===== src/rtl/digit_scan_pkg.sv =====
// rtl/digit_scan_pkg.sv - shared constants and state type for the digit scan controller
package digit_scan_pkg;

   localparam logic [3:0] BCD_BLANK  = 4'hF;
   localparam int         MAX_DIGITS = 8;
   localparam int         IDX_W      = $clog2(MAX_DIGITS);

   typedef enum logic [1:0] {
      IDLE,
      BLANK,
      SHOW
   } scan_state_e;

endpackage


===== src/rtl/digit_scan_ctrl_scan_timer.sv =====
// rtl/digit_scan_ctrl_scan_timer.sv - loadable down-counter timing the BLANK and SHOW dwells
module scan_timer #(
   parameter int W = 8
) (
   input  logic         clk,
   input  logic         rst,
   input  logic         i_clear,
   input  logic         i_load,
   input  logic [W-1:0] i_load_val,
   output logic         o_done
);

   logic [W-1:0] r_count;

   // Counts down to zero and parks there; a load of N-1 yields an N-cycle dwell.
   always_ff @(posedge clk) begin
      if (rst || i_clear) begin
         r_count <= '0;
      end else if (i_load) begin
         r_count <= i_load_val;
      end else if (r_count != '0) begin
         r_count <= r_count - W'(1);
      end
   end

   assign o_done = (r_count == '0);

endmodule


===== src/rtl/digit_scan_ctrl.sv =====
// rtl/digit_scan_ctrl.sv - multiplexed BCD display scanner; DIGIT_SCAN_LZB_EN adds leading-zero blanking
module digit_scan_ctrl
   import digit_scan_pkg::*;
#(
   parameter int NUM_DIGITS   = 6,
   parameter int SHOW_CYCLES  = 1000,
   parameter int BLANK_CYCLES = 50
) (
   input  logic                  clk,
   input  logic                  rst,
   input  logic                  en,
   input  logic                  wr_valid,
   output logic                  wr_ready,
   input  logic [IDX_W-1:0]      wr_addr,
   input  logic [3:0]            wr_data,
   output logic [3:0]            bcd_out,
   output logic [NUM_DIGITS-1:0] digit_sel,
   output logic [IDX_W-1:0]      scan_idx,
   output logic                  frame_tick
);

   localparam int TMAX = (SHOW_CYCLES > BLANK_CYCLES) ? SHOW_CYCLES : BLANK_CYCLES;
   localparam int TW   = $clog2(TMAX + 1);
   localparam logic [TW-1:0] SHOW_LD  = TW'(SHOW_CYCLES - 1);
   localparam logic [TW-1:0] BLANK_LD = TW'(BLANK_CYCLES - 1);

   scan_state_e                 r_state;
   logic [NUM_DIGITS-1:0][3:0]  r_digits;
   logic [NUM_DIGITS-1:0][3:0]  w_digits_nxt;
   logic [IDX_W-1:0]            r_scan_idx;
   logic [3:0]                  r_bcd;
   logic [NUM_DIGITS-1:0]       r_sel;
   logic                        r_frame_tick;
   logic                        r_wr_ready;
   logic                        w_wr_fire;
   logic                        w_done;
   logic                        w_tmr_clear;
   logic                        w_tmr_load;
   logic [TW-1:0]               w_tmr_val;
   logic                        w_last;
   logic [3:0]                  w_show_bcd;
`ifdef DIGIT_SCAN_LZB_EN
   logic [NUM_DIGITS-1:0]       w_lzb_mask;
   logic                        w_zero_run;
`endif

   assign w_wr_fire = wr_valid && r_wr_ready;
   assign w_last    = (r_scan_idx == IDX_W'(NUM_DIGITS - 1));

   // Post-write view of the register file, so a write landing on SHOW entry is displayed at once.
   always_comb begin
      w_digits_nxt = r_digits;
      for (int i = 0; i < NUM_DIGITS; i++) begin
         if (w_wr_fire && (wr_addr == IDX_W'(i))) begin
            w_digits_nxt[i] = wr_data;
         end
      end
   end

   always_ff @(posedge clk) begin
      if (rst) begin
         r_digits <= {NUM_DIGITS{BCD_BLANK}};
      end else begin
         r_digits <= w_digits_nxt;
      end
   end

`ifdef DIGIT_SCAN_LZB_EN
   always_comb begin
      w_zero_run = 1'b1;
      w_lzb_mask = '0;
      for (int i = NUM_DIGITS - 1; i >= 0; i--) begin
         w_zero_run    = w_zero_run && (w_digits_nxt[i] == 4'h0);
         w_lzb_mask[i] = (i != 0) && w_zero_run;
      end
   end
`endif

   always_comb begin
      w_show_bcd = BCD_BLANK;
      for (int i = 0; i < NUM_DIGITS; i++) begin
         if (r_scan_idx == IDX_W'(i)) begin
`ifdef DIGIT_SCAN_LZB_EN
            w_show_bcd = w_lzb_mask[i] ? BCD_BLANK : w_digits_nxt[i];
`else
            w_show_bcd = w_digits_nxt[i];
`endif
         end
      end
   end

   always_comb begin
      w_tmr_clear = 1'b0;
      w_tmr_load  = 1'b0;
      w_tmr_val   = BLANK_LD;
      case (r_state)
         IDLE:    if (en) w_tmr_load = 1'b1; else w_tmr_clear = 1'b1;
         BLANK: begin
            if (!en) begin
               w_tmr_clear = 1'b1;
            end else if (w_done) begin
               w_tmr_load = 1'b1;
               w_tmr_val  = SHOW_LD;
            end
         end
         SHOW: begin
            if (!en) w_tmr_clear = 1'b1;
            else if (w_done) w_tmr_load = 1'b1;
         end
         default: w_tmr_clear = 1'b1;
      endcase
   end

   scan_timer #(.W(TW)) u_timer (
      .clk        (clk),
      .rst        (rst),
      .i_clear    (w_tmr_clear),
      .i_load     (w_tmr_load),
      .i_load_val (w_tmr_val),
      .o_done     (w_done)
   );

   always_ff @(posedge clk) begin
      if (rst) begin
         r_state      <= IDLE;
         r_scan_idx   <= '0;
         r_bcd        <= BCD_BLANK;
         r_sel        <= '0;
         r_frame_tick <= 1'b0;
         r_wr_ready   <= 1'b1;
      end else begin
         r_frame_tick <= 1'b0;
         case (r_state)
            IDLE: begin
               if (en) begin
                  r_state    <= BLANK;
                  r_scan_idx <= '0;
               end
            end
            BLANK: begin
               if (!en) begin
                  r_state    <= IDLE;
                  r_scan_idx <= '0;
               end else if (w_done) begin
                  r_state    <= SHOW;
                  r_bcd      <= w_show_bcd;
                  r_sel      <= NUM_DIGITS'(1) << r_scan_idx;
                  r_wr_ready <= 1'b0;
               end
            end
            SHOW: begin
               if (!en) begin
                  r_state    <= IDLE;
                  r_scan_idx <= '0;
                  r_bcd      <= BCD_BLANK;
                  r_sel      <= '0;
                  r_wr_ready <= 1'b1;
               end else if (w_done) begin
                  r_state      <= BLANK;
                  r_scan_idx   <= w_last ? '0 : r_scan_idx + IDX_W'(1);
                  r_frame_tick <= w_last;
                  r_bcd        <= BCD_BLANK;
                  r_sel        <= '0;
                  r_wr_ready   <= 1'b1;
               end
            end
            default: begin
               r_state    <= IDLE;
               r_scan_idx <= '0;
               r_bcd      <= BCD_BLANK;
               r_sel      <= '0;
               r_wr_ready <= 1'b1;
            end
         endcase
      end
   end

   assign wr_ready   = r_wr_ready;
   assign bcd_out    = r_bcd;
   assign digit_sel  = r_sel;
   assign scan_idx   = r_scan_idx;
   assign frame_tick = r_frame_tick;

endmodule

===== config.mk =====
export PLATFORM = asap7
export DESIGN_NAME = digit_scan_ctrl
export DESIGN_NICKNAME = d
export VERILOG_FILES = /design/src/rtl/digit_scan_pkg.sv /design/src/rtl/digit_scan_ctrl_scan_timer.sv /design/src/rtl/digit_scan_ctrl.sv
export SDC_FILE = /design/constraint.sdc
export NUM_CORES = 1
export LEC_CHECK = 0
export BUFFER_PORTS_ARGS = -buffer_cell BUFx2_ASAP7_75t_R
export CAP_MARGIN = 20
export CORE_MARGIN = 1.2
export CORE_UTILIZATION = 40
export CORNER = TC
export CTS_BUF_LIST = BUFx8_ASAP7_75t_R
export DETAILED_ROUTE_END_ITERATION = 7
export GPL_ROUTABILITY_DRIVEN = 0
export PLACE_DENSITY = 0.67
export SLEW_MARGIN = 20
export SYNTH_ARGS = -nofsm -noshare
export SYNTH_HDL_FRONTEND = slang
export SYNTH_SLANG_ARGS = --single-unit

===== constraint.sdc =====
# times in ps, capacitances in fF
create_clock -name clk -period 250 [get_ports clk]
set_input_delay 37.5 -clock clk [delete_from_list [all_inputs] [get_ports clk]]
set_output_delay 37.5 -clock clk [all_outputs]
set_load 0.5 [all_outputs]

==> flow_metrics.env, run 1 <==
export IMPL_final_hold_viol_count=0
export IMPL_root_buffer="BUFx8"
export IMPL_syn_inst=310
export IMPL_placed_area_sq_um=46.3
export IMPL_critPathCapture="bcd_out[3]$_SDFFE_PP1P_"
export IMPL_cp_end_kind="register"
export IMPL_outcome="finished with violations"
export IMPL_insertion_delay_ps=49
export IMPL_setup_ws_ps=-23.5
export IMPL_max_clock_freq_mhz=3660
export IMPL_cts_buffer_depth=2
export IMPL_drive_gt1_share_pct=48.6
export IMPL_synthToLayoutAreaGrowth_pct=24.4
export IMPL_vias=2917
export IMPL_netlist_area_leader_share_pct=37.8
export IMPL_postLayoutCellArea_sq_um=49.0
export IMPL_first_pass_iters=3
export IMPL_crit_fanout=5
export IMPL_relSlewSlack_pct=75.0
export IMPL_synth_fp_nets=321
export IMPL_core_area_sq_um=95.5
export IMPL_drc=0
export IMPL_start_util_pct=41.2
export IMPL_cts_buffers=5
export IMPL_path_class="register to register"
export IMPL_die_area_sq_um=152
export IMPL_grt_start_max_net_pins=31
export IMPL_grt_usage_pct=6.31
export IMPL_min_period_ps=274
export IMPL_rsz0062_at_grt="true"
export IMPL_worst_setup_path_start_kind="register"
export IMPL_synth_cell_types=28
export IMPL_cp_arrival_ps=311
export IMPL_hpwl_um=585
export IMPL_pre_cts_slack_ps=-25.1
export IMPL_cap_violations=0
export IMPL_io_pins=26
export IMPL_rows=36
export IMPL_r2r_start="wr_ready$_SDFFE_PP1P_"
export IMPL_antenna_cells=0
export IMPL_drv_slew=0
export IMPL_clock_sinks=51
export IMPL_avgSynthCellArea_sq_um=0.127
export IMPL_grt_pass1_wl_mm=1.25
export IMPL_final_nets=396
export IMPL_whs_ps=11.1
export IMPL_failed_checks="negative setup slack"
export IMPL_cts_tree="built"
export IMPL_port_buffers=25
export IMPL_leakagePower_nw=50.8
export IMPL_drt_antenna_violating_nets=0
export IMPL_power_per_cell_area_nw_per_um2=10800
export IMPL_required_ps=288
export IMPL_tightestPinTransition_ps=80.1
export IMPL_finalWirelength_um=774
export IMPL_clk_pin_slew_ps=19
export IMPL_synth_common_cells="DFFHQNx1, NAND2x1, OA21x2"
export IMPL_seq_area_frac_synth_pct=37.8
export IMPL_cp_startpoint="wr_ready$_SDFFE_PP1P_"
export IMPL_r2r_cells=6
export IMPL_die_w_um=12.3
export IMPL_ys_async_sr_fraction_pct=0
export IMPL_vias_per_cell=6.38
export IMPL_yosysMostFrequentCell="DFFHQNx1"
export IMPL_holdBufCountCts=0
export IMPL_synth_top_flop_cell="DFFHQNx1"
export IMPL_grt_pass1_vias=2762
export IMPL_yosysWarnings=1
export IMPL_die_y_um=12.3
export IMPL_r2r_setup_slack_ps=-24
export IMPL_finalClockSkew_ps=2.18
export IMPL_period_share_pct=109
export IMPL_synthesis_area_sq_um=39.4
export IMPL_r2r_end="bcd_out[3]$_SDFFE_PP1P_"
export IMPL_wire_per_inst_um=1.69
export IMPL_initialDrtViolationCount=42
export IMPL_grt_overflow=0
export IMPL_hold_path_class="input port to register"
export IMPL_h_tree_depth=2
export IMPL_ir_drop_mv=4.09
export IMPL_ys_seq_elements=51
export IMPL_finalSetupViolations=5
export IMPL_yosys_area_top_type="DFFHQNx1"
export IMPL_synth_area_top_cells="DFFHQNx1, NAND2x1, OA21x2"
-- layer usage --
metal	track usage [%]	vias to the layer above	wire length, um
M7	0	-	0
M6	0	0	0
M5	1.93	0	19
M4	1.37	16	50
M3	12.5	106	362
M2	14.9	1582	341
M1	-	1213	-
-- state kept, by name, indices dropped and copies added, names as in the netlist --
| signal | flops |
|---|---|
| digit_sel | 6 |
| wr_ready | 1 |
| r_state | 2 |
| u_timer.r_count | 10 |
| frame_tick | 1 |
| bcd_out | 4 |
| r_digits | 24 |
| scan_idx | 3 |
-- what timing repair did --
item | in CTS | in global routing
setup buffers | 5 | 5
pin swaps | 3 | 6
cloned | 1 | 0
gates resized for setup | 6 | 3
setup endpoints to repair | 15 | 12
hold endpoints to repair | 0 | 0
-- cell usage in the layout (no fill, tap or decap), types with 7 or more instances in the layout --
| cell type | instances |
|---|---|
| OA211x2 | 17 |
| BUFx2 | 25 |
| OA21x2 | 34 |
| AND3x1 | 13 |
| DFFHQNx1 | 51 |
| AOI21x1 | 10 |
| AO21x1 | 11 |
| NOR2x1 | 13 |
| AND2x2 | 20 |
| OR3x1 | 7 |
| NAND2x1 | 45 |
| BUFx3 | 58 |
| INVx1 | 25 |
-- how the worst min path moves through the flow --
stage | from | endpoint | slack, ps | cells after the start
after global routing | rst | scan_idx[1]$_SDFFE_PP0P_ | 11 | 2
after global placement | r_digits[19]$_SDFF_PP1_ | r_digits[19]$_SDFF_PP1_ | 63 | 2
after detailed placement | r_digits[18]$_SDFF_PP1_ | r_digits[18]$_SDFF_PP1_ | 64 | 2
after CTS | rst | scan_idx[1]$_SDFFE_PP0P_ | 10 | 2
after floorplan | wr_data[1] | r_digits[5]$_SDFF_PP1_ | 50 | 2
final | rst | scan_idx[1]$_SDFFE_PP0P_ | 11 | 2
-- through the flow --
step	util (%)	std cells	TNS, ps	power [mW]
finish	51.3	457	-69.5	0.531
global route	51.3	457	-124	0.543
CTS	50.4	452	-85.9	0.529
detailed placement	48.4	439	-188	0.375
global placement	48.4	439	-152	0.374
floorplan	-	310	-383	0.349
-- where the power goes --
group | switching [mW] | internal [mW] | total (mW)
clock | 0.0821 | 0.0722 | 0.154
sequential | 0.00564 | 0.254 | 0.259
combinational | 0.0545 | 0.0624 | 0.117
-- critical path: stages, from the launching register on --
cell,delay (ps)
DFFHQNx1,72
OR2x2,37
OR4x1,41
OA211x2,39
OA21x2,24
OR4x1,37
AOI21x1,13
-- area by class of cell --
class | count | area [sq um]
clock buffers | 5 | 0.875
well taps | 72 | 2.10
flip-flops and latches | 51 | 14.9
multi-input cells | 214 | 22.4
repair buffers | 87 | 7.45
fillers | 513 | 46.5
clock inverters | 2 | 0.160
inverters | 26 | 1.17
-- logic make-up after synthesis --
family,count (synthesis),synth area share (%)
simple gates,127,30.6
compound gates,81,22.3
flops,51,37.8
buf+inv,46,7.33
xor+xnor,5,2.04
Note: power is estimated with default switching activity, not from simulation.
==> run 2, diff against run 1 <==
--- a/config.mk
+++ b/config.mk
@@ -14,7 +14,8 @@
 export DETAILED_ROUTE_END_ITERATION = 7
 export GPL_ROUTABILITY_DRIVEN = 0
 export PLACE_DENSITY = 0.67
-export SLEW_MARGIN = 20
+export SETUP_SLACK_MARGIN = 2.0
+export SLEW_MARGIN = 10
 export SYNTH_ARGS = -nofsm -noshare
 export SYNTH_HDL_FRONTEND = slang
 export SYNTH_SLANG_ARGS = --single-unit
==> run 2 against run 1 <==
Net effect: clock power barely moved; largest cell class unchanged; combinational power barely moved; register-to-register slack barely moved; the flow still finishes with violations (negative setup slack); global-route usage did not move; via count rose by 0.41%; utilization did not move; clock-buffer cell count did not move; critical path type unchanged; highest routed layer unchanged.
==> flow_metrics.env, run 2 (synthesis gave the netlist of run 1 again) <==
export IMPL_first_pass_iters=4
export IMPL_multi_input_area_sq_um=22.4
export IMPL_hpwl_um=585
export IMPL_ir_drop_mv=4.08
export IMPL_insertion_delay_ps=50
export IMPL_drv_slew=0
export IMPL_final_cells=457
export IMPL_min_path_cells=2
export IMPL_drc=0
export IMPL_layout_common_cells="BUFx3, DFFHQNx1, NAND2x1"
export IMPL_max_clock_freq_mhz=3640
export IMPL_cts_buffers=5
export IMPL_outcome="finished with violations"
export IMPL_finalCoreUtilization_pct=51.3
export IMPL_crit_fanout=5
export IMPL_io_pins=26
export IMPL_postLayoutCellArea_sq_um=49.0
export IMPL_critPathTopFamily="simple AND/OR/NAND/NOR gates"
export IMPL_root_buffer="BUFx8"
export IMPL_finalSetupViolations=5
export IMPL_worst_setup_path_start_kind="register"
export IMPL_port_buffers=25
export IMPL_placed_area_sq_um=46.3
export IMPL_initialDrtViolationCount=38
export IMPL_relSlewSlack_pct=75.0
export IMPL_cp_end_kind="register"
export IMPL_p_sw_uw=142
export IMPL_crit_top_cell="OR4x1"
export IMPL_power_per_cell_area_nw_per_um2=10800
export IMPL_largest_reg_flops=24
export IMPL_path_buf_inv=0
export IMPL_synthToLayoutAreaGrowth_pct=24.4
export IMPL_core_area_sq_um=95.5
export IMPL_rows=36
export IMPL_grt_pass1_wl_mm=1.25
export IMPL_hold_path_class="input port to register"
export IMPL_die_w_um=12.3
export IMPL_path_class="register to register"
export IMPL_fin_setup_tns_ps=-71.7
export IMPL_period_share_pct=110
export IMPL_clk_pin_slew_ps=19
export IMPL_grt_pass1_vias=2762
export IMPL_nFillCells=513
export IMPL_cts_tree="built"
export IMPL_cpPeakStageDelay_ps=72
export IMPL_die_y_um=12.3
export IMPL_vias=2929
export IMPL_start_util_pct=41.2
export IMPL_clkPwrFrac_pct=29.0
export IMPL_largest_register="r_digits"
export IMPL_setup_ws_ps=-24.7
export IMPL_die_area_sq_um=152
export IMPL_vias_per_cell=6.41
export IMPL_power_uw=530
export IMPL_final_nets=396
export IMPL_power_frac_comb_pct=22.1
export IMPL_finalClockSkew_ps=2.73
export IMPL_r2r_cells=6
export IMPL_layout_commonest_cell="BUFx3"
export IMPL_rsz0062_at_grt="true"
export IMPL_required_ps=288
export IMPL_slowest_stage="DFFHQNx1"
export IMPL_pre_cts_slack_ps=-25.1
export IMPL_regArea_sq_um=14.9
export IMPL_cap_violations=0
export IMPL_h_tree_depth=2
export IMPL_wire_per_inst_um=1.70
export IMPL_place_inst=439
export IMPL_grt_overflow=0
export IMPL_cp_arrival_ps=313
export IMPL_drt_antenna_violating_nets=0
export IMPL_grt_start_max_net_pins=31
export IMPL_holdBufCountCts=0
export IMPL_swShare_pct=26.7
export IMPL_cts_buffer_depth=2
export IMPL_clock_sinks=51
export IMPL_worstHoldStart="rst"
export IMPL_drive_gt1_share_pct=48.6
export IMPL_finalWirelength_um=775
export IMPL_final_hold_viol_count=0
export IMPL_tightestPinTransition_ps=80.1
export IMPL_antenna_cells=0
export IMPL_failed_checks="negative setup slack"
export IMPL_min_period_ps=275
export IMPL_r2r_start="wr_ready$_SDFFE_PP1P_"
export IMPL_whs_endpoint="scan_idx[1]$_SDFFE_PP0P_"
export IMPL_cp_cell_sequence="OR2x2, OR4x1, OA211x2, OA21x2, OR4x1, AOI21x1"
export IMPL_p_int_uw=388
export IMPL_r2r_end="bcd_out[3]$_SDFFE_PP1P_"
export IMPL_whs_ps=10.9
export IMPL_grt_usage_pct=6.31
export IMPL_leakagePower_nw=50.8
export IMPL_r2r_setup_slack_ps=-25
export IMPL_power_frac_seq_pct=48.9
-- run 2: area by class of cell --
type / count / share of cell area [%]
clock inverter: 2 / 0.327
inverter: 26 / 2.38
clock buffer: 5 / 1.79
tap: 72 / 4.28
timing repair buffer: 87 / 15.2
multi-input combinational: 214 / 45.7
sequential: 51 / 30.3
-- run 2: power groups by stage --
stage / Sequential, mW / Combinational [mW] / Clock (mW)
2_1_floorplan: 0.267 / 0.0819 / 0
3_3_place_gp: 0.269 / 0.106 / 0
3_5_place_dp: 0.269 / 0.106 / 0
4_1_cts: 0.260 / 0.114 / 0.155
5_1_grt: 0.260 / 0.122 / 0.162
6_report: 0.259 / 0.117 / 0.154
-- run 2: per-layer routing --
layer	wire length [um]	vias up	GRT usage, %
M7	0	-	0
M6	0	0	0
M5	20	0	1.93
M4	53	18	1.37
M3	365	110	12.5
M2	336	1588	14.9
M1	-	1213	-
-- run 2: worst max-delay path by stage --
stage / startpoint / endpoint / slack, ps / cells after the start
floorplan: u_timer.r_count[0]$_SDFFE_PP0P_ / bcd_out[0]$_SDFFE_PP1P_ / -35 / 8
global placement: wr_ready$_SDFFE_PP1P_ / bcd_out[3]$_SDFFE_PP1P_ / -24 / 6
detailed placement: wr_ready$_SDFFE_PP1P_ / bcd_out[3]$_SDFFE_PP1P_ / -25 / 6
CTS: wr_ready$_SDFFE_PP1P_ / bcd_out[3]$_SDFFE_PP1P_ / -22 / 6
global route: wr_ready$_SDFFE_PP1P_ / bcd_out[3]$_SDFFE_PP1P_ / -30 / 6
finish: wr_ready$_SDFFE_PP1P_ / bcd_out[3]$_SDFFE_PP1P_ / -25 / 6
-- run 2: timing repair --
item / 4_1_cts / 5_1_grt
setup endpoints to repair: 16 / 16
endpoints found under the hold margin: 0 / 0
cloned: 1 / 0
setup buffers: 5 / 5
gates resized for setup: 6 / 3
pin swaps: 4 / 7
==> run 3, diff against run 2 <==
--- a/config.mk
+++ b/config.mk
@@ -10,7 +10,6 @@
 export CORE_MARGIN = 1.2
 export CORE_UTILIZATION = 40
 export CORNER = TC
-export CTS_BUF_LIST = BUFx8_ASAP7_75t_R
 export DETAILED_ROUTE_END_ITERATION = 7
 export GPL_ROUTABILITY_DRIVEN = 0
 export PLACE_DENSITY = 0.67
==> run 3 against run 2 <==
Net effect: the run still ends with negative setup slack unresolved; sequential cell count stayed put; worst setup slack worse by 5.0 ps; wire length is 0.13% lower; critical path depth stayed put; sequential power hardly changed; final area is 0.12% higher; sequential share of layout area hardly changed; largest power group unchanged; highest routed layer unchanged.
==> flow_metrics.env, run 3 (synthesis gave the netlist of run 1 again) <==
export IMPL_leakagePower_nw=51.1
export IMPL_finalWirelength_um=774
export IMPL_die_area_sq_um=152
export IMPL_antenna_cells=0
export IMPL_path_buf_inv=0
export IMPL_path_class="register to register"
export IMPL_finalCoreUtilization_pct=51.4
export IMPL_initialDrtViolationCount=53
export IMPL_relSlewSlack_pct=75.1
export IMPL_slowest_stage="DFFHQNx1"
export IMPL_cp_arrival_ps=327
export IMPL_tightestPinTransition_ps=79.8
export IMPL_drc=0
export IMPL_finalClockSkew_ps=6.11
export IMPL_period_share_pct=112
export IMPL_largest_reg_flops=24
export IMPL_ir_drop_mv=3.63
export IMPL_insertion_delay_ps=59
export IMPL_cap_violations=0
export IMPL_core_area_sq_um=95.5
export IMPL_cts_buffer_depth=2
export IMPL_io_pins=26
export IMPL_grt_pass1_wl_mm=1.25
export IMPL_hpwl_um=585
export IMPL_outcome="finished with violations"
export IMPL_p_sw_uw=140
export IMPL_clock_sinks=51
export IMPL_cts_buffers=5
export IMPL_first_pass_iters=4
export IMPL_power_frac_comb_pct=22.8
export IMPL_grt_start_max_net_pins=31
export IMPL_crit_top_cell="OR4x1"
export IMPL_rows=36
export IMPL_port_buffers=25
export IMPL_layout_commonest_cell="BUFx3"
export IMPL_required_ps=297
export IMPL_grt_overflow=0
export IMPL_synthToLayoutAreaGrowth_pct=24.6
export IMPL_die_y_um=12.3
export IMPL_die_w_um=12.3
export IMPL_crit_fanout=5
export IMPL_setup_ws_ps=-29.8
export IMPL_power_per_cell_area_nw_per_um2=10500
export IMPL_cp_end_kind="register"
export IMPL_root_buffer="BUFx2"
export IMPL_grt_pass1_vias=2759
export IMPL_largest_register="r_digits"
export IMPL_final_nets=396
export IMPL_worst_setup_path_start_kind="register"
export IMPL_hold_path_class="input port to register"
export IMPL_power_frac_seq_pct=49.9
export IMPL_wire_per_inst_um=1.69
export IMPL_clkPwrFrac_pct=27.3
export IMPL_rsz0062_at_grt="true"
export IMPL_grt_usage_pct=6.27
export IMPL_vias=2897
export IMPL_cts_tree="built"
export IMPL_drt_antenna_violating_nets=0
export IMPL_clk_pin_slew_ps=49
export IMPL_whs_ps=10.9
export IMPL_min_period_ps=280
export IMPL_h_tree_depth=2
export IMPL_vias_per_cell=6.34
export IMPL_p_int_uw=377
export IMPL_drv_slew=0
export IMPL_finalSetupViolations=9
export IMPL_cp_cell_sequence="OR2x2, OR4x1, OA211x2, OA21x2, OR4x1, AOI21x1"
export IMPL_final_hold_viol_count=0
export IMPL_drive_gt1_share_pct=49.4
export IMPL_max_clock_freq_mhz=3570
export IMPL_start_util_pct=41.2
export IMPL_critPathTopFamily="simple AND/OR/NAND/NOR gates"
export IMPL_swShare_pct=27.0
export IMPL_cpPeakStageDelay_ps=79
export IMPL_failed_checks="negative setup slack"
export IMPL_layout_common_cells="BUFx3, DFFHQNx1, NAND2x1"
-- run 3: changes by cell type in the layout (fill, tap and decap cells not counted), sizes merged --
cell,delta
BUF,+1
INV,-1
-- run 3: what timing repair did --
item / CTS / global route
hold buffers: 1 / 0
cloned: 1 / 0
hold endpoints to repair: 3 / 0
pin swaps: 1 / 9
setup endpoints to repair: 20 / 21
setup buffers: 5 / 4
gates resized for setup: 7 / 8
-- run 3: worst reg2reg max path: stages, from the launching register on --
cell      delay (ps)
DFFHQNx1          79
OR2x2             37
OR4x1             41
OA211x2           39
OA21x2            24
OR4x1             37
AOI21x1           13
-- run 3: final cells by class --
cell class | count | area [sq um]
fillers | 504 | 46.5
multi-input cells | 214 | 22.5
flip-flops and latches | 51 | 14.9
repair buffers | 87 | 7.52
well taps | 72 | 2.10
inverters | 26 | 1.17
clock buffers | 6 | 0.802
clock inverters | 1 | 0.0729
-- run 3: power groups by stage --
stage / registers, mW / clock network [mW] / logic [mW]
after global routing: 0.258 / 0.147 / 0.123
after floorplan: 0.267 / 0 / 0.0819
after global placement: 0.269 / 0 / 0.106
final: 0.257 / 0.141 / 0.118
after detailed placement: 0.269 / 0 / 0.106
after CTS: 0.258 / 0.142 / 0.114
-- run 3: worst paths after layout --
kind	startpoint	end	slack [ps]	cells past startpoint
worst min-delay path	rst	scan_idx[1]$_SDFFE_PP0P_	11	3
worst max register to register	wr_ready$_SDFFE_PP1P_	bcd_out[3]$_SDFFE_PP1P_	-30	6
worst max-delay path	wr_ready$_SDFFE_PP1P_	bcd_out[3]$_SDFFE_PP1P_	-30	6
worst min register to register	r_digits[18]$_SDFF_PP1_	r_digits[18]$_SDFF_PP1_	63	2
-- run 3: metrics by stage --
stage	power, mW	worst slack, ps	instances	instance area (sq um)	setup TNS (ps)
floorplan	0.349	-35.0	310	39.4	-383
global placement	0.374	-23.6	439	46.3	-152
detailed placement	0.375	-25.1	439	46.3	-188
CTS	0.514	-29.4	453	48.2	-150
global route	0.528	-36.7	457	49.1	-205
finish	0.516	-29.8	457	49.1	-113
-- run 3: routing by layer --
| metal | track usage [%] | up-vias | routed length (um) |
|---|---|---|---|
| M1 | - | 1214 | - |
| M2 | 14.9 | 1572 | 344 |
| M3 | 12.6 | 97 | 365 |
| M4 | 1.21 | 14 | 44 |
| M5 | 1.77 | 0 | 19 |
| M6 | 0 | 0 | 0 |
| M7 | 0 | - | 0 |
